Note: the PDK is modified. The flow below ran on ASAP7 with modified .lib files, in which the cells' delays, pin capacitances and power were randomly rescaled. The results are therefore not those of the original ASAP7. The other PDK files (.lef, .gds, wire RC) are unchanged.

<file path="src/rtl/et_err_serializer.sv">
// Frames parallel TLK/DC error words onto a single serial error line:
// 3-bit type header (MSB first), payload LSB first, zero idle and a fixed inter-frame gap.
module et_err_serializer #(
    parameter int LENGTH_ERR_TLK = 18,
    parameter int LENGTH_ERR_DC  = 20,
    parameter int GAP_BITS       = 4
) (
    input  logic                      clk,
    input  logic                      rst_n,
    input  logic                      in_live,
    input  logic [LENGTH_ERR_TLK-1:0] tlk_err_bus,
    input  logic                      tlk_valid,
    output logic                      tlk_ready,
    input  logic [LENGTH_ERR_DC-1:0]  dc_err_bus,
    input  logic                      dc_valid,
    output logic                      dc_ready,
    output logic                      out_err,
    output logic                      busy,
    output logic                      tlk_sent,
    output logic                      dc_sent,
    output logic                      ovf
);

    localparam int LEN_MAX = (LENGTH_ERR_DC > LENGTH_ERR_TLK) ? LENGTH_ERR_DC : LENGTH_ERR_TLK;
    localparam int PCW     = $clog2(LEN_MAX);
    localparam int GCW     = $clog2(GAP_BITS);

    localparam logic [PCW-1:0] TLK_LAST = PCW'(LENGTH_ERR_TLK - 1);
    localparam logic [PCW-1:0] DC_LAST  = PCW'(LENGTH_ERR_DC - 1);
    localparam logic [GCW-1:0] GAP_LAST = GCW'(GAP_BITS - 1);

    localparam logic [1:0] S_IDLE = 2'd0;
    localparam logic [1:0] S_HDR  = 2'd1;
    localparam logic [1:0] S_PAY  = 2'd2;
    localparam logic [1:0] S_GAP  = 2'd3;

    logic [1:0]                r_state;
    logic [1:0]                r_hdr_cnt;
    logic [PCW-1:0]            r_pay_cnt;
    logic [GCW-1:0]            r_gap_cnt;
    logic                      r_is_dc;
    logic [LEN_MAX-1:0]        r_shift;
    logic                      r_out_err;
    logic                      r_tlk_sent;
    logic                      r_dc_sent;
    logic                      r_ovf;
    logic [LENGTH_ERR_TLK-1:0] r_tlk_hold;
    logic                      r_tlk_pend;
    logic [LENGTH_ERR_DC-1:0]  r_dc_hold;
    logic                      r_dc_pend;

    logic [1:0]         w_state_next;
    logic [1:0]         w_hdr_cnt_next;
    logic [PCW-1:0]     w_pay_cnt_next;
    logic [GCW-1:0]     w_gap_cnt_next;
    logic               w_is_dc_next;
    logic [LEN_MAX-1:0] w_shift_next;
    logic               w_out_next;
    logic               w_last_next;
    logic [PCW-1:0]     w_pay_last;
    logic               w_load_slot;
    logic               w_load_dc;
    logic               w_load_tlk;
    logic               w_load;
    logic               w_tlk_acc;
    logic               w_dc_acc;

    assign w_pay_last  = r_is_dc ? DC_LAST : TLK_LAST;
    // A frame may start from IDLE or directly out of the last gap cycle.
    assign w_load_slot = (r_state == S_IDLE) | ((r_state == S_GAP) & (r_gap_cnt == GAP_LAST));
    assign w_load_dc   = in_live & w_load_slot & r_dc_pend;
    assign w_load_tlk  = in_live & w_load_slot & ~r_dc_pend & r_tlk_pend;
    assign w_load      = w_load_dc | w_load_tlk;

    // Loading frees the holding register on the same edge, so a new word is not blocked.
    assign w_tlk_acc   = in_live & tlk_valid & (~r_tlk_pend | w_load_tlk);
    assign w_dc_acc    = in_live & dc_valid & (~r_dc_pend | w_load_dc);

    always_comb begin
        w_state_next   = r_state;
        w_hdr_cnt_next = r_hdr_cnt;
        w_pay_cnt_next = r_pay_cnt;
        w_gap_cnt_next = r_gap_cnt;
        w_is_dc_next   = r_is_dc;
        w_shift_next   = r_shift;
        w_out_next     = 1'b0;
        w_last_next    = 1'b0;

        case (r_state)
            S_IDLE: begin
                w_state_next = S_IDLE;
            end
            S_HDR: begin
                if (r_hdr_cnt == 2'd2) begin
                    w_state_next   = S_PAY;
                    w_pay_cnt_next = '0;
                    w_out_next     = r_shift[0];
                    w_shift_next   = {1'b0, r_shift[LEN_MAX-1:1]};
                    w_last_next    = (w_pay_last == '0);
                end else begin
                    w_hdr_cnt_next = r_hdr_cnt + 2'd1;
                    w_out_next     = (r_hdr_cnt == 2'd1) & r_is_dc;
                end
            end
            S_PAY: begin
                if (r_pay_cnt == w_pay_last) begin
                    w_state_next   = S_GAP;
                    w_gap_cnt_next = '0;
                end else begin
                    w_pay_cnt_next = PCW'(r_pay_cnt + 1'b1);
                    w_out_next     = r_shift[0];
                    w_shift_next   = {1'b0, r_shift[LEN_MAX-1:1]};
                    w_last_next    = (PCW'(r_pay_cnt + 1'b1) == w_pay_last);
                end
            end
            S_GAP: begin
                if (r_gap_cnt == GAP_LAST) begin
                    w_state_next = S_IDLE;
                end else begin
                    w_gap_cnt_next = GCW'(r_gap_cnt + 1'b1);
                end
            end
            default: begin
                w_state_next = S_IDLE;
            end
        endcase

        if (w_load) begin
            w_state_next   = S_HDR;
            w_hdr_cnt_next = 2'd0;
            w_is_dc_next   = w_load_dc;
            w_shift_next   = w_load_dc ? LEN_MAX'(r_dc_hold) : LEN_MAX'(r_tlk_hold);
            w_out_next     = 1'b1;
        end

        // Link down abandons everything, including a partial frame.
        if (!in_live) begin
            w_state_next   = S_IDLE;
            w_hdr_cnt_next = '0;
            w_pay_cnt_next = '0;
            w_gap_cnt_next = '0;
            w_is_dc_next   = 1'b0;
            w_out_next     = 1'b0;
            w_last_next    = 1'b0;
        end
    end

    always_ff @(posedge clk or negedge rst_n) begin
        if (!rst_n) begin
            r_state    <= S_IDLE;
            r_hdr_cnt  <= '0;
            r_pay_cnt  <= '0;
            r_gap_cnt  <= '0;
            r_is_dc    <= 1'b0;
            r_shift    <= '0;
            r_out_err  <= 1'b0;
            r_tlk_sent <= 1'b0;
            r_dc_sent  <= 1'b0;
            r_ovf      <= 1'b0;
            r_tlk_hold <= '0;
            r_tlk_pend <= 1'b0;
            r_dc_hold  <= '0;
            r_dc_pend  <= 1'b0;
        end else begin
            r_state    <= w_state_next;
            r_hdr_cnt  <= w_hdr_cnt_next;
            r_pay_cnt  <= w_pay_cnt_next;
            r_gap_cnt  <= w_gap_cnt_next;
            r_is_dc    <= w_is_dc_next;
            r_shift    <= w_shift_next;
            r_out_err  <= w_out_next;
            r_tlk_sent <= w_last_next & ~r_is_dc;
            r_dc_sent  <= w_last_next & r_is_dc;
            if (w_tlk_acc) begin
                r_tlk_hold <= tlk_err_bus;
            end
            if (w_dc_acc) begin
                r_dc_hold <= dc_err_bus;
            end
            r_tlk_pend <= in_live & ((r_tlk_pend & ~w_load_tlk) | w_tlk_acc);
            r_dc_pend  <= in_live & ((r_dc_pend & ~w_load_dc) | w_dc_acc);
            r_ovf      <= in_live & (r_ovf | (tlk_valid & ~w_tlk_acc) | (dc_valid & ~w_dc_acc));
        end
    end

    assign tlk_ready = in_live & ~r_tlk_pend;
    assign dc_ready  = in_live & ~r_dc_pend;
    assign out_err   = r_out_err;
    assign busy      = (r_state != S_IDLE);
    assign tlk_sent  = r_tlk_sent;
    assign dc_sent   = r_dc_sent;
    assign ovf       = r_ovf;

endmodule

</file>
<file path="config.mk">
export PLATFORM = asap7
export DESIGN_NAME = et_err_serializer
export DESIGN_NICKNAME = d
export VERILOG_FILES = /design/src/rtl/et_err_serializer.sv
export SDC_FILE = /design/constraint.sdc
export NUM_CORES = 1
export LEC_CHECK = 0
export ABC_AREA = 1
export ABC_CLOCK_PERIOD_IN_PS = 330
export BC_NLDM_LIB_FILES = /design/modified/asap7sc7p5t_AO_RVT_FF_nldm_211120.lib /design/modified/asap7sc7p5t_INVBUF_RVT_FF_nldm_220122.lib /design/modified/asap7sc7p5t_OA_RVT_FF_nldm_211120.lib /design/modified/asap7sc7p5t_SIMPLE_RVT_FF_nldm_211120.lib /design/modified/asap7sc7p5t_SEQ_RVT_FF_nldm_220123.lib
export BUFFER_PORTS_ARGS = -buffer_cell BUFx4_ASAP7_75t_R
export CORE_AREA = 1 1 12.6 12.8
export CORNER = BC
export CTS_CLUSTER_SIZE = 28
export DETAILED_ROUTE_END_ITERATION = 7
export DIE_AREA = 0 0 13.6 13.8
export PLACE_DENSITY_LB_ADDON = 0.1
export SLEW_MARGIN = 40
export SYNTH_ARGS = -nofsm -noshare
export SYNTH_HDL_FRONTEND = slang
export SYNTH_SLANG_ARGS = --single-unit
</file>
<file path="constraint.sdc">
# times in ps, capacitances in fF
create_clock -name clk -period 330 [get_ports clk]
set_clock_uncertainty 5 [all_clocks]
set_input_delay 33 -clock clk [delete_from_list [all_inputs] [get_ports clk]]
set_output_delay 33 -clock clk [all_outputs]
set_load 0.5 [all_outputs]
</file>
<file path="asap7_excerpts/config.mk">
# Some lines of asap7/config.mk
# The design's config.mk overrides what is set with ?=.
export DONT_USE_CELLS          = *x1p*_ASAP7* *xp*_ASAP7*
export DONT_USE_CELLS          += SDF* ICG*
export PLACE_DENSITY ?= 0.60
export MIN_ROUTING_LAYER       ?= M2
export MIN_CLK_ROUTING_LAYER   ?= M4
export MAX_ROUTING_LAYER       ?= M7
</file>
<file path="asap7_excerpts/tech.lef">
# Some lines of asap7/lef/asap7_tech_1x_201209.lef
LAYER M1
  TYPE ROUTING ;
  DIRECTION VERTICAL ;
  PITCH 0.036 ;
  WIDTH 0.018 ;
END M1
LAYER M2
  TYPE ROUTING ;
  DIRECTION HORIZONTAL ;
  WIDTH 0.018 ;
  PITCH 0.045 0.036 ;
END M2
LAYER M3
  TYPE ROUTING ;
  DIRECTION VERTICAL ;
  PITCH 0.036 ;
  WIDTH 0.018 ;
END M3
LAYER M4
  TYPE ROUTING ;
  DIRECTION HORIZONTAL ;
  PITCH 0.048 ;
  WIDTH 0.024 ;
END M4
LAYER M5
  TYPE ROUTING ;
  DIRECTION VERTICAL ;
  PITCH 0.048 ;
  WIDTH 0.024 ;
END M5
LAYER M6
  TYPE ROUTING ;
  DIRECTION HORIZONTAL ;
  PITCH 0.064 ;
  WIDTH 0.032 ;
END M6
LAYER M7
  TYPE ROUTING ;
  DIRECTION VERTICAL ;
  PITCH 0.064 ;
  WIDTH 0.032 ;
  TYPE ROUTING ;
  DIRECTION VERTICAL ;
END M7
# Some lines of asap7/lef/asap7sc7p5t_28_R_1x_220121a.lef
SITE asap7sc7p5t
  CLASS CORE ;
  SIZE 0.054 BY 0.270 ;
END asap7sc7p5t
</file>
<file path="asap7_excerpts/setRC.tcl">
# Some lines of asap7/setRC.tcl
# Resistance in kohm and capacitance in fF, per um of wire. Final timing uses extracted values instead.
set_layer_rc -layer M2 -resistance 4.62311E-02 -capacitance 1.84542E-01
set_layer_rc -layer M3 -resistance 3.63251E-02 -capacitance 1.53955E-01
set_layer_rc -layer M4 -resistance 2.03083E-02 -capacitance 1.89434E-01
set_layer_rc -layer M5 -resistance 1.93005E-02 -capacitance 1.71593E-01
set_layer_rc -layer M6 -resistance 1.18619E-02 -capacitance 1.76146E-01
set_layer_rc -layer M7 -resistance 1.25311E-02 -capacitance 1.47030E-01
set_wire_rc -signal -resistance 3.23151E-02 -capacitance 1.73323E-01
set_wire_rc -clock -resistance 5.13971E-02 -capacitance 1.44549E-01
</file>
<file path="asap7_excerpts/modified/cells.lib">
/* modified .lib: these are not the original PDK's values */
/* Excerpt of the modified library that the flow read. Cells: for some kinds of gate, the type with
   the most instances after synthesis of run 1. It also covers part of the worst setup path after
   layout of run 1. Delay tables are given for some arcs of that path, cut to the rows and columns
   near its slews and loads. The other tables are samples, cut to their first index points. All
   files have the units and conditions of the first. Everything else is left out. */
/* /design/modified/asap7sc7p5t_AO_RVT_FF_nldm_211120.lib (modified) */
library (asap7sc7p5t_AO_RVT_FF_nldm_211120) {
  delay_model : table_lookup;
  capacitive_load_unit (1,ff);
  leakage_power_unit : "1pW";
  time_unit : "1ps";
  voltage_unit : "1V";
  input_threshold_pct_fall : 50;
  input_threshold_pct_rise : 50;
  nom_voltage : 0.77;
  output_threshold_pct_fall : 50;
  output_threshold_pct_rise : 50;
  slew_lower_threshold_pct_fall : 10;
  slew_lower_threshold_pct_rise : 10;
  slew_upper_threshold_pct_fall : 90;
  slew_upper_threshold_pct_rise : 90;
  lu_table_template (delay_template_7x7_x1) {
    variable_1 : input_net_transition;
    variable_2 : total_output_net_capacitance;
  }
  cell (AOI21x1_ASAP7_75t_R) {
    area : 0.11664;
    leakage_power () {
      value : 47.6676;
    }
    pin (Y) {
      direction : output;
      function : "(!A1 * !B) + (!A2 * !B)";
      timing () {
        related_pin : "A1";
        timing_sense : negative_unate;
        timing_type : combinational;
        cell_rise (delay_template_7x7_x1) {
          index_1 ("5, 10");
          index_2 ("0.36, 0.72, 1.44");
          values ( \
            "9.84743, 11.5572, 14.8149", \
            "11.3988, 13.2995, 16.6137" \
          );
        }
      }
    }
    pin (A1) {
      direction : input;
      capacitance : 1.71091;
      rise_capacitance : 1.68813;
      fall_capacitance : 1.71091;
    }
    pin (A2) {
      direction : input;
      capacitance : 1.50388;
      rise_capacitance : 1.5026;
      fall_capacitance : 1.50388;
    }
    pin (B) {
      direction : input;
      capacitance : 1.71344;
      rise_capacitance : 1.71344;
      fall_capacitance : 1.71;
    }
  }
}
/* /design/modified/asap7sc7p5t_INVBUF_RVT_FF_nldm_220122.lib (modified) */
library (asap7sc7p5t_INVBUF_RVT_FF_nldm_211120) {
  lu_table_template (delay_template_7x7_x1) {
    variable_1 : input_net_transition;
    variable_2 : total_output_net_capacitance;
  }
  power_lut_template (power_template_7x7_x1) {
    variable_1 : input_transition_time;
    variable_2 : total_output_net_capacitance;
  }
  cell (BUFx3_ASAP7_75t_R) {
    area : 0.08748;
    leakage_power () {
      value : 103.067;
    }
    pin (Y) {
      direction : output;
      function : "A";
      timing () {
        related_pin : "A";
        timing_sense : positive_unate;
        timing_type : combinational;
        cell_fall (delay_template_7x7_x1) {
          index_1 ("40, 80");
          index_2 ("5.76, 11.52, 23.04");
          values ( \
            "24.2066, 28.7702, 37.2571", \
            "30.4994, 35.17, 43.7222" \
          );
        }
      }
    }
    pin (A) {
      direction : input;
      capacitance : 0.970918;
      rise_capacitance : 0.970712;
      fall_capacitance : 0.970918;
    }
  }
  cell (INVx1_ASAP7_75t_R) {
    area : 0.04374;
    leakage_power () {
      value : 33.9208;
    }
    pin (Y) {
      direction : output;
      function : "!A";
      timing () {
        related_pin : "A";
        timing_sense : negative_unate;
        timing_type : combinational;
        cell_rise (delay_template_7x7_x1) {
          index_1 ("10, 20");
          index_2 ("0.72, 1.44");
          values ( \
            "7.34051, 9.73738", \
            "9.64184, 12.8256" \
          );
        }
      }
      internal_power () {
        related_pin : "A";
        rise_power (power_template_7x7_x1) {
          index_1 ("5, 10, 20");
          index_2 ("0.72, 1.44");
          values ( \
            "0.248221, 0.255645", \
            "0.238994, 0.243462", \
            "0.242217, 0.243963" \
          );
        }
      }
    }
    pin (A) {
      direction : input;
      capacitance : 0.806785;
      rise_capacitance : 0.80674;
      fall_capacitance : 0.806785;
    }
  }
}
/* /design/modified/asap7sc7p5t_OA_RVT_FF_nldm_211120.lib (modified) */
library (asap7sc7p5t_OA_RVT_FF_nldm_211120) {
  lu_table_template (delay_template_7x7_x1) {
    variable_1 : input_net_transition;
    variable_2 : total_output_net_capacitance;
  }
  cell (OA21x2_ASAP7_75t_R) {
    area : 0.10206;
    leakage_power () {
      value : 69.8519;
    }
    pin (Y) {
      direction : output;
      function : "(A1 * B) + (A2 * B)";
      timing () {
        related_pin : "A1";
        timing_sense : positive_unate;
        timing_type : combinational;
        cell_rise (delay_template_7x7_x1) {
          index_1 ("5, 10");
          index_2 ("1.44, 2.88, 5.76");
          values ( \
            "26.6684, 30.9833, 38.3743", \
            "29.1603, 33.4762, 40.8615" \
          );
        }
      }
    }
    pin (A1) {
      direction : input;
      capacitance : 0.853333;
      rise_capacitance : 0.841966;
      fall_capacitance : 0.853333;
    }
    pin (A2) {
      direction : input;
      capacitance : 0.894916;
      rise_capacitance : 0.894916;
      fall_capacitance : 0.894821;
    }
    pin (B) {
      direction : input;
      capacitance : 0.878123;
      rise_capacitance : 0.878123;
      fall_capacitance : 0.868368;
    }
  }
}
/* /design/modified/asap7sc7p5t_SIMPLE_RVT_FF_nldm_211120.lib (modified) */
library (asap7sc7p5t_SIMPLE_RVT_FF_nldm_250407) {
  lu_table_template (delay_template_7x7) {
    variable_1 : input_net_transition;
    variable_2 : total_output_net_capacitance;
  }
  power_lut_template (power_template_7x7) {
    variable_1 : input_transition_time;
    variable_2 : total_output_net_capacitance;
  }
  cell (AND2x2_ASAP7_75t_R) {
    area : 0.08748;
    cell_leakage_power : 52.092;
    leakage_power () {
      value : 52.092;
    }
    pin (Y) {
      direction : output;
      function : "(A * B)";
      timing () {
        related_pin : "A";
        timing_sense : positive_unate;
        timing_type : combinational;
        cell_fall (delay_template_7x7) {
          index_1 ("10, 20, 40");
          index_2 ("1.44, 2.88");
          values ( \
            "17.1494, 19.4959", \
            "20.6083, 22.956", \
            "26.0849, 28.5361" \
          );
        }
      }
    }
    pin (A) {
      direction : input;
      capacitance : 0.644701;
      rise_capacitance : 0.644701;
      fall_capacitance : 0.631829;
    }
    pin (B) {
      direction : input;
      capacitance : 0.657793;
      rise_capacitance : 0.656798;
      fall_capacitance : 0.657793;
    }
  }
  cell (AND3x1_ASAP7_75t_R) {
    area : 0.08748;
    pin (Y) {
      direction : output;
      function : "(A * B * C)";
      timing () {
        related_pin : "A";
        timing_sense : positive_unate;
        timing_type : combinational;
        cell_rise (delay_template_7x7) {
          index_1 ("5, 10");
          index_2 ("1.44, 2.88, 5.76");
          values ( \
            "19.386, 24.0139, 32.3277", \
            "20.7004, 25.3211, 33.6478" \
          );
        }
      }
    }
    pin (A) {
      direction : input;
      capacitance : 0.744787;
      rise_capacitance : 0.743761;
      fall_capacitance : 0.744787;
    }
    pin (B) {
      direction : input;
      capacitance : 0.69819;
      rise_capacitance : 0.69819;
      fall_capacitance : 0.685455;
    }
    pin (C) {
      direction : input;
      capacitance : 0.735775;
      rise_capacitance : 0.735775;
      fall_capacitance : 0.722165;
    }
  }
  cell (NAND2x1_ASAP7_75t_R) {
    area : 0.08748;
    cell_leakage_power : 53.3066;
    leakage_power () {
      value : 53.3066;
    }
    pin (Y) {
      direction : output;
      function : "(!A) + (!B)";
      timing () {
        related_pin : "A";
        timing_sense : negative_unate;
        timing_type : combinational;
        cell_rise (delay_template_7x7) {
          index_1 ("5, 10, 20");
          index_2 ("0.72, 1.44, 2.88");
          values ( \
            "10.8569, 13.6601, 19.109", \
            "13.1516, 15.9715, 21.4575", \
            "17.212, 20.5673, 26.2696" \
          );
        }
      }
    }
    pin (A) {
      direction : input;
      capacitance : 1.3703;
      rise_capacitance : 1.3703;
      fall_capacitance : 1.32754;
    }
    pin (B) {
      direction : input;
      capacitance : 1.3723;
      rise_capacitance : 1.37025;
      fall_capacitance : 1.3723;
    }
  }
  cell (NOR2x1_ASAP7_75t_R) {
    area : 0.08748;
    cell_leakage_power : 23.3952;
    leakage_power () {
      value : 23.3952;
    }
    pin (Y) {
      direction : output;
      function : "(!A * !B)";
      timing () {
        related_pin : "B";
        timing_sense : negative_unate;
        timing_type : combinational;
        cell_fall (delay_template_7x7) {
          index_1 ("80, 160, 320");
          index_2 ("0.72, 1.44, 2.88, 5.76");
          values ( \
            "14.7334, 19.3865, 26.8929, 38.6688", \
            "18.9803, 25.115, 34.9223, 50.3671", \
            "24.4804, 32.6675, 45.5951, 66.0034" \
          );
        }
      }
      internal_power () {
        related_pin : "B";
        rise_power (power_template_7x7) {
          index_1 ("5, 10, 20");
          index_2 ("0.72, 1.44, 2.88");
          values ( \
            "0.868338, 0.888405, 0.904545", \
            "0.846026, 0.862668, 0.8846", \
            "0.842084, 0.850528, 0.864514" \
          );
        }
      }
    }
    pin (A) {
      direction : input;
      capacitance : 1.47074;
      rise_capacitance : 1.42121;
      fall_capacitance : 1.47074;
    }
    pin (B) {
      direction : input;
      capacitance : 1.49066;
      rise_capacitance : 1.49066;
      fall_capacitance : 1.48801;
    }
  }
  cell (NOR2x2_ASAP7_75t_R) {
    area : 0.1458;
    pin (Y) {
      direction : output;
      function : "(!A * !B)";
      timing () {
        related_pin : "A";
        timing_sense : negative_unate;
        timing_type : combinational;
        cell_rise (delay_template_7x7) {
          index_1 ("10, 20, 40");
          index_2 ("1.44, 2.88");
          values ( \
            "8.35276, 10.4279", \
            "9.9667, 12.4489", \
            "12.1327, 15.1841" \
          );
        }
      }
    }
    pin (A) {
      direction : input;
      capacitance : 2.84622;
      rise_capacitance : 2.75235;
      fall_capacitance : 2.84622;
    }
    pin (B) {
      direction : input;
      capacitance : 3.00588;
      rise_capacitance : 3.00588;
      fall_capacitance : 3.00019;
    }
  }
  cell (TIEHIx1_ASAP7_75t_R) {
    area : 0.04374;
    cell_leakage_power : 0.492962;
    leakage_power () {
      value : 0.492962;
    }
    pin (H) {
      direction : output;
      function : "1";
    }
  }
  cell (XOR2x2_ASAP7_75t_R) {
    area : 0.16038;
    cell_leakage_power : 89.9004;
    leakage_power () {
      value : 89.9004;
    }
    pin (Y) {
      direction : output;
      function : "(A * !B) + (!A * B)";
      timing () {
        related_pin : "A";
        timing_sense : non_unate;
        timing_type : combinational;
        cell_rise (delay_template_7x7) {
          index_1 ("5, 10, 20");
          index_2 ("1.44, 2.88, 5.76");
          values ( \
            "28.6345, 31.8392, 37.2945", \
            "30.4534, 33.6632, 39.1175", \
            "33.6167, 36.8292, 42.2869" \
          );
        }
      }
    }
    pin (A) {
      direction : input;
      capacitance : 0.955993;
      rise_capacitance : 0.88197;
      fall_capacitance : 0.955993;
    }
    pin (B) {
      direction : input;
      capacitance : 1.03847;
      rise_capacitance : 1.03847;
      fall_capacitance : 1.03219;
    }
  }
}
/* /design/modified/asap7sc7p5t_SEQ_RVT_FF_nldm_220123.lib (modified) */
library (asap7sc7p5t_SEQ_RVT_FF_nldm_220123) {
  lu_table_template (delay_template_7x7) {
    variable_1 : input_net_transition;
    variable_2 : total_output_net_capacitance;
  }
  power_lut_template (passive_power_template_7x1) {
    variable_1 : input_transition_time;
  }
  cell (DFFASRHQNx1_ASAP7_75t_R) {
    area : 0.37908;
    leakage_power () {
      value : 144.91;
    }
    pin (QN) {
      direction : output;
      function : "IQN";
      timing () {
        related_pin : "CLK";
        timing_sense : non_unate;
        timing_type : rising_edge;
        cell_fall (delay_template_7x7) {
          index_1 ("10, 20, 40");
          index_2 ("0.72, 1.44, 2.88");
          values ( \
            "59.3652, 65.4855, 75.3394", \
            "63.7366, 69.8473, 79.7146", \
            "70.2108, 76.3163, 86.1693" \
          );
        }
      }
    }
    pin (CLK) {
      direction : input;
      capacitance : 0.598751;
      rise_capacitance : 0.598751;
      fall_capacitance : 0.59852;
      internal_power () {
        when : "(!D * !RESETN * !SETN * !QN)";
        rise_power (passive_power_template_7x1) {
          index_1 ("5, 10, 20");
          values ( \
            "0.471645, 0.464821, 0.458211" \
          );
        }
      }
    }
    pin (D) {
      direction : input;
      capacitance : 0.741881;
      rise_capacitance : 0.741881;
      fall_capacitance : 0.738408;
    }
    pin (RESETN) {
      direction : input;
      capacitance : 0.955462;
      rise_capacitance : 0.955462;
      fall_capacitance : 0.952361;
    }
    pin (SETN) {
      direction : input;
      capacitance : 1.38571;
      rise_capacitance : 1.38291;
      fall_capacitance : 1.38571;
    }
    ff (IQN,IQNN) {
      clear : "!SETN";
      clocked_on : "CLK";
      next_state : "!D";
      preset : "!RESETN";
    }
  }
}
</file>
(results with the modified .lib)
Yosys cells after proc, flatten, opt, wreduce, memory -nomap -nowiden. Cells that the tools add are included.

Logic and storage cells: 119. Flip-flop bits (word level): 76. Bits of input ports: 43. Output and inout bits: 7.

Reductions and logical operators: 9. $add $sub $neg: 3. Bitwise operators: 36. Multiplexer cells: 35. Equal/unequal tests: 22.

Operator list (number): $mux W20 (4); $pmux W20 S2 (1); $mux W2 (13); $and A1 B1 Y1 (21); $ne A3 B3 Y1 const B (7); $mux W5 (3); $reduce_and A3 Y1 (4); $eq A5 B5 Y1 (2); $pmux W5 S2 (1); $mux W1 (9); $ne A3 B1 Y1 const B (3); $eq A2 B2 Y1 const B (4); $ne A4 B4 Y1 const B (2); $or A1 B1 Y1 (8); $pmux W2 S4 (1); $not A1 Y1 (7); $add A5 B1 Y5 const B (1); $logic_not A5 Y1 (1); $add A2 B1 Y2 const B (2); $eq A2 B1 Y1 const B (2); $ne A4 B3 Y1 const B (1); $pmux W1 S2 (2); $pmux W2 S2 (1); $reduce_bool A3 Y1 (1); 4 further kinds (4).

Depth between registers and ports, before layout. Gate-level depths: netlist of run 1.

Depth in word-level cells: 13. Gate-level depth with buffers: 12. Mapped depth without buffers: 9.

Worst setup path before layout of run 1. OpenSTA, ideal clock, no wires.

Path kind: flip-flop to flip-flop. Start point: reg r_state[0]. End point: reg r_shift[10]. Path slack: 21.5 ps. Path buffers: 1. Required time: 301.5 ps. Clock period less this slack: 308.5 ps. Arrival: 280.1 ps. Cell stages (with the launch flop): 11. Setup time: 23.5 ps. Path through: DFFASRHQNx1 INVx1 NOR2x1 INVx1 NOR2x1 NOR2x2 NAND2x1 BUFx3 NAND2x1 NOR2x1 NOR2x1.

Cells in the longest elaborated chain, start to end: 9.

Ends and longest elaborated chain: start: declaration (RTL line 37) `logic [1:0] r_state;`; start signal: assignment (RTL line 165) `r_state <= w_state_next;`; $eq A2 B2 Y1 (RTL line 70) `assign w_load_slot = (r_state == S_IDLE) | ((r_state == S_GAP) & (r_gap_cnt == GAP_LAST));`; $and A1 B1 Y1 (RTL line 70); $or A1 B1 Y1 (RTL line 70); $and A1 B1 Y1 (RTL line 71, 72); $and A1 B1 Y1 (2 in a row) (RTL line 72) `assign w_load_tlk = in_live & w_load_slot & ~r_dc_pend & r_tlk_pend;`; $or A1 B1 Y1 (RTL line 73) `assign w_load = w_load_dc | w_load_tlk;`; $ne A3 B3 Y1 (no source line) / $reduce_bool A3 Y1 (equally long branches); $reduce_and A3 Y1 (no source line); end signal: assignment (RTL line 170) `r_shift <= w_shift_next;`; end: declaration (RTL line 42) `logic [LEN_MAX-1:0] r_shift;`.

Parallel ways exist; a longest one is shown, timed or not. A chain may end at the register's enable or synchronous reset.

Worst setup path in the final report of run 1.
Start point: reg r_state[0]. End point: reg r_dc_hold[1].

Cells in the longest elaborated chain, start to end: 7.

Ends and longest elaborated chain: $eq A2 B2 Y1 (RTL line 70); $and A1 B1 Y1 (RTL line 70); $or A1 B1 Y1 (*) (RTL line 70); $and A1 B1 Y1 (*) (2 in a row) (RTL line 71) `assign w_load_dc = in_live & w_load_slot & r_dc_pend;`; $or A1 B1 Y1 (*) (RTL line 77) `assign w_dc_acc = in_live & dc_valid & (~r_dc_pend | w_load_dc);`; $and A1 B1 Y1 (*) (RTL line 77); end signal: assignment (RTL line 178) `r_dc_hold <= dc_err_bus;`; end: declaration (RTL line 49) `logic [LENGTH_ERR_DC-1:0] r_dc_hold;`.

Every way passes the cells marked *; elsewhere a longest branch is shown, timed or not.

Cells and area after synthesis of run 1, for the excerpt's cell types.
Instances and area: NOR2x1 (number 158, total area 13.822 µm²); INVx1 (number 123, total area 5.380 µm²); DFFASRHQNx1 (number 76, total area 28.810 µm²); AND2x2 (number 52, total area 4.549 µm²); NAND2x1 (number 45, total area 3.937 µm²); AND3x1 (number 32, total area 2.799 µm²); BUFx3 (number 11, total area 0.962 µm²); XOR2x2 (number 5, total area 0.802 µm²); AOI21x1 (number 5, total area 0.583 µm²); OA21x2 (number 5, total area 0.510 µm²); NOR2x2 (number 4, total area 0.583 µm²); TIEHIx1 (number 1, total area 0.044 µm²); types not in the excerpt (12) (number 65, total area 8.967 µm²); all cells (number 582, total area 71.748 µm²).

Worst setup path after layout of run 1, arc by arc. Loads are pin plus wire capacitance. Wire resistance can move a delay away from a plain table lookup.

Path kind: flip-flop to flip-flop. Clock arrival at the launching flip-flop: 47.5 ps.

Arcs: DFFASRHQNx1 (pins CLK -> QN, edge in and out rise -> fall, wire delay to the input 0.0 ps, slew at the input 19.5 ps, fanout 2, load 2.61 fF, arc delay 77.5 ps, arrival at the output 125.1 ps); BUFx3 (pins A -> Y, edge in and out fall -> fall, wire delay to the input 0.2 ps, slew at the input 40.3 ps, fanout 5, load 6.94 fF, arc delay 24.8 ps, arrival at the output 150.1 ps); NOR2x2 (pins A -> Y, edge in and out fall -> rise, wire delay to the input 1.0 ps, slew at the input 15.6 ps, fanout 2, load 2.03 fF, arc delay 10.2 ps, arrival at the output 161.2 ps); AND3x4 (pins B -> Y, edge in and out rise -> rise, wire delay to the input 0.1 ps, slew at the input 13.8 ps, fanout 2, load 3.89 fF, arc delay 24.1 ps, arrival at the output 185.4 ps); NOR2x2 (pins B -> Y, edge in and out rise -> fall, wire delay to the input 0.3 ps, slew at the input 13.0 ps, fanout 5, load 7.50 fF, arc delay 16.1 ps, arrival at the output 201.8 ps); AND2x2 (pins A -> Y, edge in and out fall -> fall, wire delay to the input 0.3 ps, slew at the input 27.1 ps, fanout 3, load 2.66 fF, arc delay 24.5 ps, arrival at the output 226.6 ps); INVx1 (pins A -> Y, edge in and out fall -> rise, wire delay to the input 0.1 ps, slew at the input 11.2 ps, fanout 1, load 0.84 fF, arc delay 8.0 ps, arrival at the output 234.7 ps); AND3x1 (pins A -> Y, edge in and out rise -> rise, wire delay to the input 0.1 ps, slew at the input 9.3 ps, fanout 1, load 1.97 fF, arc delay 22.1 ps, arrival at the output 256.9 ps); BUFx6f (pins A -> Y, edge in and out rise -> rise, wire delay to the input 0.2 ps, slew at the input 17.9 ps, fanout 40, load 47.80 fF, arc delay 19.5 ps, arrival at the output 276.6 ps); NOR2x1 (pins B -> Y, edge in and out rise -> fall, wire delay to the input 33.6 ps, slew at the input 111.1 ps, fanout 1, load 1.57 fF, arc delay 22.3 ps, arrival at the output 332.5 ps); NOR2x1 (pins A -> Y, edge in and out fall -> rise, wire delay to the input 0.1 ps, slew at the input 28.3 ps, fanout 1, load 0.98 fF, arc delay 11.9 ps, arrival at the output 344.5 ps).

Arrival: 344.6 ps. Required time: 353.0 ps. Path slack: 8.4 ps.

(results with the modified .lib)
==> impl_metrics.tcl, run 1 <==
set metrics [dict create \
    yosysWarnings 1 \
    cp_slowest_cell "DFFASRHQNx1" \
    crit_required_ps 353 \
    p_comb_share_pct 48.0 \
    power_switching_uw 730.7 \
    h-tree-depth 3 \
    n_antenna_cell 0 \
    cts.repair.resized 0 \
    cts_tree "done" \
    ios 50 \
    max_freq_mhz 3110 \
    die_w_um 13.60 \
    hp-class "input pin to flip-flop" \
    dr_total_vias 4608 \
    synth_seq_cells 76 \
    timing.hold.ws_ps 2.612 \
    routed_wl_um 1181 \
    finalHoldViolCount 0 \
    crit_chain "BUFx3 -> NOR2x2 -> AND3x4 -> NOR2x2 -> AND2x2 -> INVx1 -> AND3x1 -> BUFx6f -> NOR2x1 -> NOR2x1" \
    max_cap_viol_count 0 \
    grt_first_pass_wirelength_um 2035 \
    die_y_um 13.80 \
    nFillCells 775 \
    netlist_area_um2 71.75 \
    cts_made_buffers 9 \
    seq_power_share_pct 38.3 \
    routed_via_density 5.473 \
    cts.root.buffer_cell "BUFx4" \
    drtPass1Iterations 2 \
    crit_path_max_incr_delay_ps 78 \
    p_sw_share_pct 40.43 \
    min_period_over_period_pct 97.45 \
    tns_ps 0 \
    slew_viol_final 0 \
    die-area_um2 187.7 \
    cp_num_buf_inv 3 \
    drt-initial-drc-count 60 \
    worst_ep_arrival_time_ps 345 \
    setup.worst_path.end_class "flip-flop" \
    ys_types 24 \
    wl_per_cell_um 1.403 \
    port_buffers 49 \
    ant_nets 0 \
    grt_pass1_vias 4524 \
    overflow 0 \
    crit_family "simple AND/OR/NAND/NOR gates" \
    critPathKind "flip-flop to flip-flop" \
    worstMarginPinSlew_ps 176.1 \
    critPathLaunchType "flip-flop" \
    p_clk_share_pct 13.7 \
    finalSetupViolCount 0 \
    core_um2 134.2 \
    internal_power_uw 1077 \
    p_per_area_nw_per_um2 20860 \
    cts_sinks 76 \
    drive_above_1_share_pct 25.66 \
    seq_area_frac_synth_pct 40.15 \
    gp_congestion 0.5357 \
    final_core_util_pct 64.57 \
    synth_area_per_cell_um2 0.1233 \
    place_hpwl_um 813.5 \
    slew_headroom_pct 44.96 \
    start_util_pct 53.48 \
    clk_pin_slew_ps 20 \
    rsz0062_at_grt "false" \
    drc 0 \
    p_leak_uw 0.03003 \
    num_rows 43 \
    outcome "finished, final reports clean" \
    synth_cells 582 \
    final_nets 794 \
    worst_ir_drop_vdd_mv 6.010 \
    grt_max_degree 76 \
    clk_latency_ps 48 \
    grt_use_total_pct 8.377 \
    worstPathMaxFanout 40 \
    area_delta_synth_final_pct 20.75 \
    clockBufferDepth 2 \
    min_period_ps 321.6 \
]
-- through the flow --
stage               power, uW  area [um2]  instances  setup WS, ps
global route             1866       86.63        842         4.537
CTS                      1815       86.56        841         18.18
detailed placement       1562       81.97        784         21.54
global placement         1556       81.97        784         26.50
finish                   1807       86.63        842         8.419
floorplan                1477       75.03        657         21.46
-- cell families after synthesis --
family	count (synthesis)	share of synthesized area, %
buffers and inverters	150	10.97
XOR/XNOR	5	1.118
flip-flops	76	40.15
AND/OR/NAND/NOR	333	45.11
AO/OA/AOI/OAI	17	2.581
other	1	0.06096
-- cells in the final DEF (no fill, tap or decap) --
master	instances
OAI21x1	3
NOR2x2	4
XOR2x2	5
AND3x1	32
BUFx6f	7
DFFASRHQNx1	76
AOI21x1	5
NOR3x1	38
BUFx4	58
AO21x1	3
NAND2x1	45
BUFx3	13
AOI22x1	1
INVx4	2
INVx3	3
INVx1	123
NOR2x1	158
OA21x2	5
TIEHIx1	76
BUFx2	42
AND3x4	1
INVx2	1
NAND2x2	1
AND5x1	2
AND2x2	52
-- sequential cells by signal, summed over array words and instances, names as in the netlist --
register,flops
r_gap_cnt,2
dc_sent,1
r_shift,20
r_tlk_hold,18
r_state,2
r_is_dc,1
tlk_sent,1
out_err,1
ovf,1
r_hdr_cnt,2
r_pay_cnt,5
r_dc_pend,1
r_tlk_pend,1
r_dc_hold,20
-- area by class of cell --
cell class,count,area (um2),share of cell area (%)
multi-input combinational,355,35.02,40.42
sequential,76,28.81,33.25
timing repair buffer,109,9.929,11.46
inverter,124,5.438,6.277
tie,76,3.324,3.837
tap,86,2.508,2.895
clock buffer,11,1.210,1.397
clock inverter,5,0.3937,0.4544
-- power groups by stage --
stage | clock (uW) | sequential, uW | combinational (uW)
6_report | 247 | 692 | 868
5_1_grt | 263 | 697 | 906
4_1_cts | 252 | 693 | 870
3_5_place_dp | 0 | 705 | 857
3_3_place_gp | 0 | 705 | 851
2_1_floorplan | 0 | 707 | 770
-- synth_stat cells, drive strengths merged --
cell type	number	area (um2)
NOR2	162	14.41
INV	124	5.438
DFFASRHQN	76	28.81
AND2	52	4.549
NAND2	46	4.082
NOR3	38	6.094
AND3	33	3.003
BUF	26	2.435
AOI21	5	0.5832
OA21	5	0.5103
XOR2	5	0.8019
AO21	3	0.2624
OAI21	3	0.3499
AND5	2	0.2333
AOI22	1	0.1458
TIEHI	1	0.04374
-- layer usage --
metal  GRT usage [%]  wire length (um)
M2             18.92               472
M3             16.52               575
M4             2.481                93
M5             3.357                40
M6                 0                 0
M7                 0                 0
-- worst paths after layout --
kind,slack [ps],end,from,cells after the start
max in group asynchronous,250,r_dc_hold[19],rst_n,4
max reg2reg,8,r_dc_hold[1],r_state[0],10
max,8,r_dc_hold[1],r_state[0],10
min reg2reg,68,r_dc_hold[19],r_dc_hold[19],3
min,3,ovf,dc_valid,4
min in group asynchronous,7,r_shift[12],rst_n,3
-- tightest hold or removal path: stages --
cell	delay, ps
BUFx4	16
AND3x1	14
NOR3x1	8
INVx1	7
-- what timing repair did --
item                       4_1_cts  5_1_grt
hold buffers                    41        1
setup endpoints to repair        0        0
setup buffers                    0        0
hold endpoints to repair       115        3
No activity file was read; power rests on OpenSTA's default activity.
==> inputs of run 2 (changes only) <==
Settings changed: CELL_PAD_IN_SITES_DETAIL_PLACEMENT set to 1, CELL_PAD_IN_SITES_GLOBAL_PLACEMENT set to 1, CORE_AREA 1 1 12.6 12.8 to 1 1 13.4 13.6, DIE_AREA 0 0 13.6 13.8 to 0 0 14.4 14.6.
(results with the modified .lib)
==> run 2 against run 1 <==
The run now ends with negative hold slack unresolved. Worst setup slack improved by 5.3 ps. Cell area rose by 0.42%. Global-route usage is 0.36 points lower. Utilization down 7.9 points. Non-clock buffer count is 2 lower. Final cell count grew 0.48%. Sequential power is essentially flat. Maximum frequency up 1.7%. Via count rose by 0.74%. Clock power increased by 11%. Critical path type unchanged. Critical endpoint is now r_shift[5]. Largest cell class unchanged.
==> impl_metrics.tcl, run 2 (synthesis results as in run 1) <==
set metrics [dict create \
    max_cap_viol_count 0 \
    die_y_um 14.60 \
    slew_viol_final 0 \
    cts_made_buffers 9 \
    ff_latch_area_um2 28.81 \
    final_nets 792 \
    critPathKind "flip-flop to flip-flop" \
    multiInputGateArea_um2 35.02 \
    worstMarginPinSlew_ps 238.4 \
    h-tree-depth 3 \
    p_clk_share_pct 14.9 \
    area_delta_synth_final_pct 21.26 \
    max_freq_mhz 3162 \
    slew_headroom_pct 25.50 \
    drive_above_1_share_pct 25.46 \
    final_common_cell "NOR2x1" \
    min_period_over_period_pct 95.83 \
    grt_pass1_vias 4820 \
    dr_total_vias 4642 \
    worst_ir_drop_vdd_mv 4.937 \
    internal_power_uw 1111 \
    p_leak_uw 0.03016 \
    finalSetupViolCount 0 \
    power_switching_uw 726.6 \
    drc 0 \
    clk_pin_slew_ps 19 \
    routed_via_density 5.487 \
    finalHoldViolCount 4 \
    mostFrequentLayoutCells "158 x NOR2x1, 123 x INVx1, 76 x DFFASRHQNx1, 76 x TIEHIx1, 58 x BUFx4" \
    start_util_pct 46.72 \
    ant_nets 0 \
    cts_sinks 76 \
    final_core_util_pct 56.65 \
    outcome "finished, violations left" \
    worst_ep_arrival_time_ps 338 \
    grt_use_total_pct 8.020 \
    ios 50 \
    die-area_um2 210.2 \
    grt_max_degree 77 \
    clk_latency_ps 47 \
    place_hpwl_um 896.9 \
    reg_top3 "r_dc_hold (20), r_shift (20), r_tlk_hold (18)" \
    placed_cells 789 \
    setup_slack_ps 13.76 \
    n_antenna_cell 0 \
    wl_per_cell_um 1.522 \
    place_ws_ps 14.83 \
    min_period_ps 316.2 \
    seq_power_share_pct 37.7 \
    p_sw_share_pct 39.53 \
    nFillCells 1206 \
    core_um2 153.6 \
    totalPowerFinal_uw 1838 \
    cts_tree "done" \
    setup.worst_path.end_class "flip-flop" \
    crit_required_ps 352 \
    worstPathMaxFanout 20 \
    fin_cells 846 \
    drtPass1Iterations 2 \
    drt-initial-drc-count 51 \
    clockBufferDepth 2 \
    cts.root.buffer_cell "BUFx4" \
    rsz0062_at_grt "false" \
    die_w_um 14.40 \
    gp_congestion 0.5327 \
    tns_ps 0 \
    timing.hold.ws_ps -9.675 \
    overflow 0 \
    p_comb_share_pct 47.4 \
    grt_first_pass_wirelength_um 2185 \
    critPathLaunchType "flip-flop" \
    port_buffers 49 \
    p_per_area_nw_per_um2 21130 \
    num_rows 46 \
    hp-class "input pin to async pin" \
    violations "negative hold slack" \
    routed_wl_um 1288 \
]
## run 2: per-stage QoR
| step | hold WS [ps] | area (um2) |
|---|---|---|
| 6_report | -9.675 | 87.00 |
| 5_1_grt | 1.161 | 87.00 |
| 4_1_cts | 0.4530 | 86.82 |
| 3_5_place_dp | 45.86 | 82.06 |
| 3_3_place_gp | 46.48 | 82.06 |
| 2_1_floorplan | 1.631 | 75.03 |
## run 2: repair_timing
action / in CTS / in global routing
hold endpoints to repair: 103 / 2
setup buffers: 0 / 0
gates resized for setup: 0 / 2
endpoints found under the setup margin: 0 / 4
hold buffers: 39 / 2
## run 2: layout make-up
type	count	share of cell area [%]
well taps	92	3.084
flip-flops and latches	76	33.12
tie cells	76	3.821
clock buffers	15	2.128
multi-input cells	355	40.25
inverters	124	6.251
repair buffers	107	11.26
clock inverters	1	0.08379
## run 2: routing by layer
layer	routed length [um]	GRT usage, %
M2	535	17.41
M3	645	16.96
M4	69	2.056
M5	38	2.530
M6	0	0
M7	0	0
## run 2: power by group through the flow
stage	sequential [uW]	combinational [uW]	clock [uW]
final	692	871	275
after global routing	697	912	291
after CTS	692	876	280
after detailed placement	705	862	0
after global placement	704	854	0
after floorplan	707	770	0
## run 2: worst paths after layout
kind	startpoint	end	slack (ps)	cells past startpoint
max in group asynchronous	rst_n	r_gap_cnt[1]	251	3
max reg2reg	r_state[0]	r_shift[5]	14	11
min	rst_n	r_dc_hold[13]	-10	3
max	r_state[0]	r_shift[5]	14	11
min in group clk	in_live	r_state[0]	4	2
min reg2reg	r_dc_hold[18]	r_dc_hold[18]	68	3
## run 2: worst max-delay path: stages, from the launching register on
cell         delay (ps)
DFFASRHQNx1          66
BUFx3                23
INVx1                12
NOR2x1               12
INVx1                15
NOR2x1               29
NOR2x2               34
NAND2x1              21
BUFx6f               26
NAND2x1              23
NOR2x1               13
NOR2x1               11
==> inputs of run 3 (changes only) <==
Settings changed: CELL_PAD_IN_SITES_GLOBAL_PLACEMENT 1 to 2, CORE_AREA 1 1 13.4 13.6 to 1 1 14.7 14.9, DIE_AREA 0 0 14.4 14.6 to 0 0 15.7 15.9.
(results with the modified .lib)
==> run 3 against run 2 <==
Worst hold slack better by 10 ps. Die area up 19%. Highest routed layer unchanged. Total power is 0.19% lower. Critical path type unchanged. The flow now finishes without violations. Register-to-register slack got worse by 7 ps.
==> impl_metrics.tcl, run 3 (synthesis results as in run 1) <==
set metrics [dict create \
    outcome "finished, final reports clean" \
    grt_pass1_vias 4821 \
    placed_cells 802 \
    routed_wl_um 1339 \
    die-area_um2 249.6 \
    ios 50 \
    crit_required_ps 352 \
    worst_ir_drop_vdd_mv 5.237 \
    min_period_ps 323.5 \
    critPathKind "flip-flop to flip-flop" \
    cts_made_buffers 9 \
    overflow 0 \
    worstPathMaxFanout 36 \
    die_w_um 15.70 \
    finalSetupViolCount 0 \
    routed-wl-m4_um 64 \
    finalHoldViolCount 0 \
    grt_first_pass_wirelength_um 2254 \
    mostFrequentLayoutCells "158 x NOR2x1, 124 x INVx1, 76 x DFFASRHQNx1, 76 x TIEHIx1, 58 x BUFx4" \
    rsz0062_at_grt "false" \
    area_delta_synth_final_pct 21.87 \
    clk_pin_slew_ps 20 \
    slew_headroom_pct 47.78 \
    fin_cells 859 \
    place_hpwl_um 941.5 \
    grt_use_total_pct 7.041 \
    cp_num_buf_inv 3 \
    critPathLaunchType "flip-flop" \
    worst_ep_arrival_time_ps 345 \
    max_freq_mhz 3092 \
    final_common_cell "NOR2x1" \
    crit_cells 11 \
    cts_tree "done" \
    gp_congestion 0.5356 \
    timing.hold.ws_ps 0.6950 \
    hp-class "input pin to async pin" \
    drtPass1Iterations 3 \
    crit_family "simple AND/OR/NAND/NOR gates" \
    slew_viol_final 0 \
    drt-initial-drc-count 87 \
    cp_slowest_cell "DFFASRHQNx1" \
    ant_nets 0 \
    drc 0 \
    n_antenna_cell 0 \
    tns_ps 0 \
    die_y_um 15.90 \
    route.m3.wl_um 673 \
    path_common_cell "NOR2x2" \
    core_um2 188.1 \
    num_rows 51 \
    clockBufferDepth 2 \
    reg_top3 "r_dc_hold (20), r_shift (20), r_tlk_hold (18)" \
    cts_sinks 76 \
    max_cap_viol_count 0 \
    min_period_over_period_pct 98.02 \
    r2r_start "r_state[1]" \
    p_per_area_nw_per_um2 20980 \
    setup.worst_path.end_class "flip-flop" \
    h-tree-depth 3 \
    dr_total_vias 4678 \
    final_nets 795 \
    wl_per_cell_um 1.559 \
    endpoint "r_shift[16]" \
    port_buffers 49 \
    start_util_pct 38.14 \
    reg2reg_depth 11 \
    p_leak_uw 0.03027 \
    rrSetupSlack_ps 7 \
    wl_m2_um 567 \
    grt_max_degree 77 \
    worstMarginPinSlew_ps 167.1 \
    clk_latency_ps 48 \
    crit_chain "BUFx3 -> NOR2x2 -> AND3x4 -> NOR2x2 -> NOR2x2 -> INVx2 -> BUFx6f -> NAND2x1 -> NAND2x1 -> NOR2x1 -> NOR2x1" \
    worstReg2RegEnd "r_shift[16]" \
    routed_via_density 5.446 \
    cts.root.buffer_cell "BUFx4" \
    crit_path_max_incr_delay_ps 67 \
    drive_above_1_share_pct 25.76 \
    critPathLaunch "r_state[1]" \
]
==> run 3: per-layer routing <==
| metal | vias up | share of wire [%] | track usage, % |
|---|---|---|---|
| M1 | 1957 | - | - |
| M2 | 2570 | 42 | 15.96 |
| M3 | 119 | 50 | 14.52 |
| M4 | 32 | 4.8 | 1.632 |
| M5 | 0 | 2.5 | 2.117 |
| M6 | 0 | 0 | 0 |
| M7 | - | 0 | 0 |
==> run 3: final cells by class <==
| class | count | area, um2 |
|---|---|---|
| multi-input cells | 355 | 35.08 |
| clock buffers | 13 | 1.560 |
| clock inverters | 3 | 0.2041 |
| tie cells | 76 | 3.324 |
| repair buffers | 110 | 10.05 |
| flip-flops and latches | 76 | 28.81 |
| well taps | 102 | 2.974 |
| fillers | 1317 | 100.7 |
| inverters | 124 | 5.438 |
==> run 3: where the power goes <==
part	leakage, uW	total, uW	internal (uW)	switching [uW]
clock network	0.00112	260	113	147
registers	0.00684	692	636	56.4
logic	0.0223	882	353	529
total	0.0303	1830	1100	733
==> run 3: worst min path at each step <==
stage                     cells after the start  startpoint       endpoint  slack (ps)
after floorplan                               0       rst_n        dc_sent           2
final                                         2       rst_n  r_tlk_hold[2]         0.7
after global placement                        1       rst_n  r_tlk_hold[2]          45
after global routing                          2       rst_n  r_tlk_hold[0]           1
after detailed placement                      1       rst_n  r_tlk_hold[0]          48
after CTS                                     2    dc_valid      r_dc_pend           2
==> run 3: timing repair <==
| action | 4_1_cts | 5_1_grt |
|---|---|---|
| endpoints found under the hold margin | 98 | 0 |
| resized for setup | 0 | 1 |
| hold buffers | 40 | 0 |
| endpoints found under the setup margin | 0 | 6 |
| setup buffers | 0 | 1 |
==> run 3: per-stage QoR <==
step	worst slack (ps)	power, uW	util (%)	area [um2]
4_1_cts	10.05	1841	46.40	87.29
5_1_grt	1.880	1895	46.48	87.44
3_3_place_gp	19.92	1567	43.91	82.61
6_report	6.534	1834	46.48	87.44
2_1_floorplan	21.46	1477	-	75.03
3_5_place_dp	16.79	1574	43.91	82.61
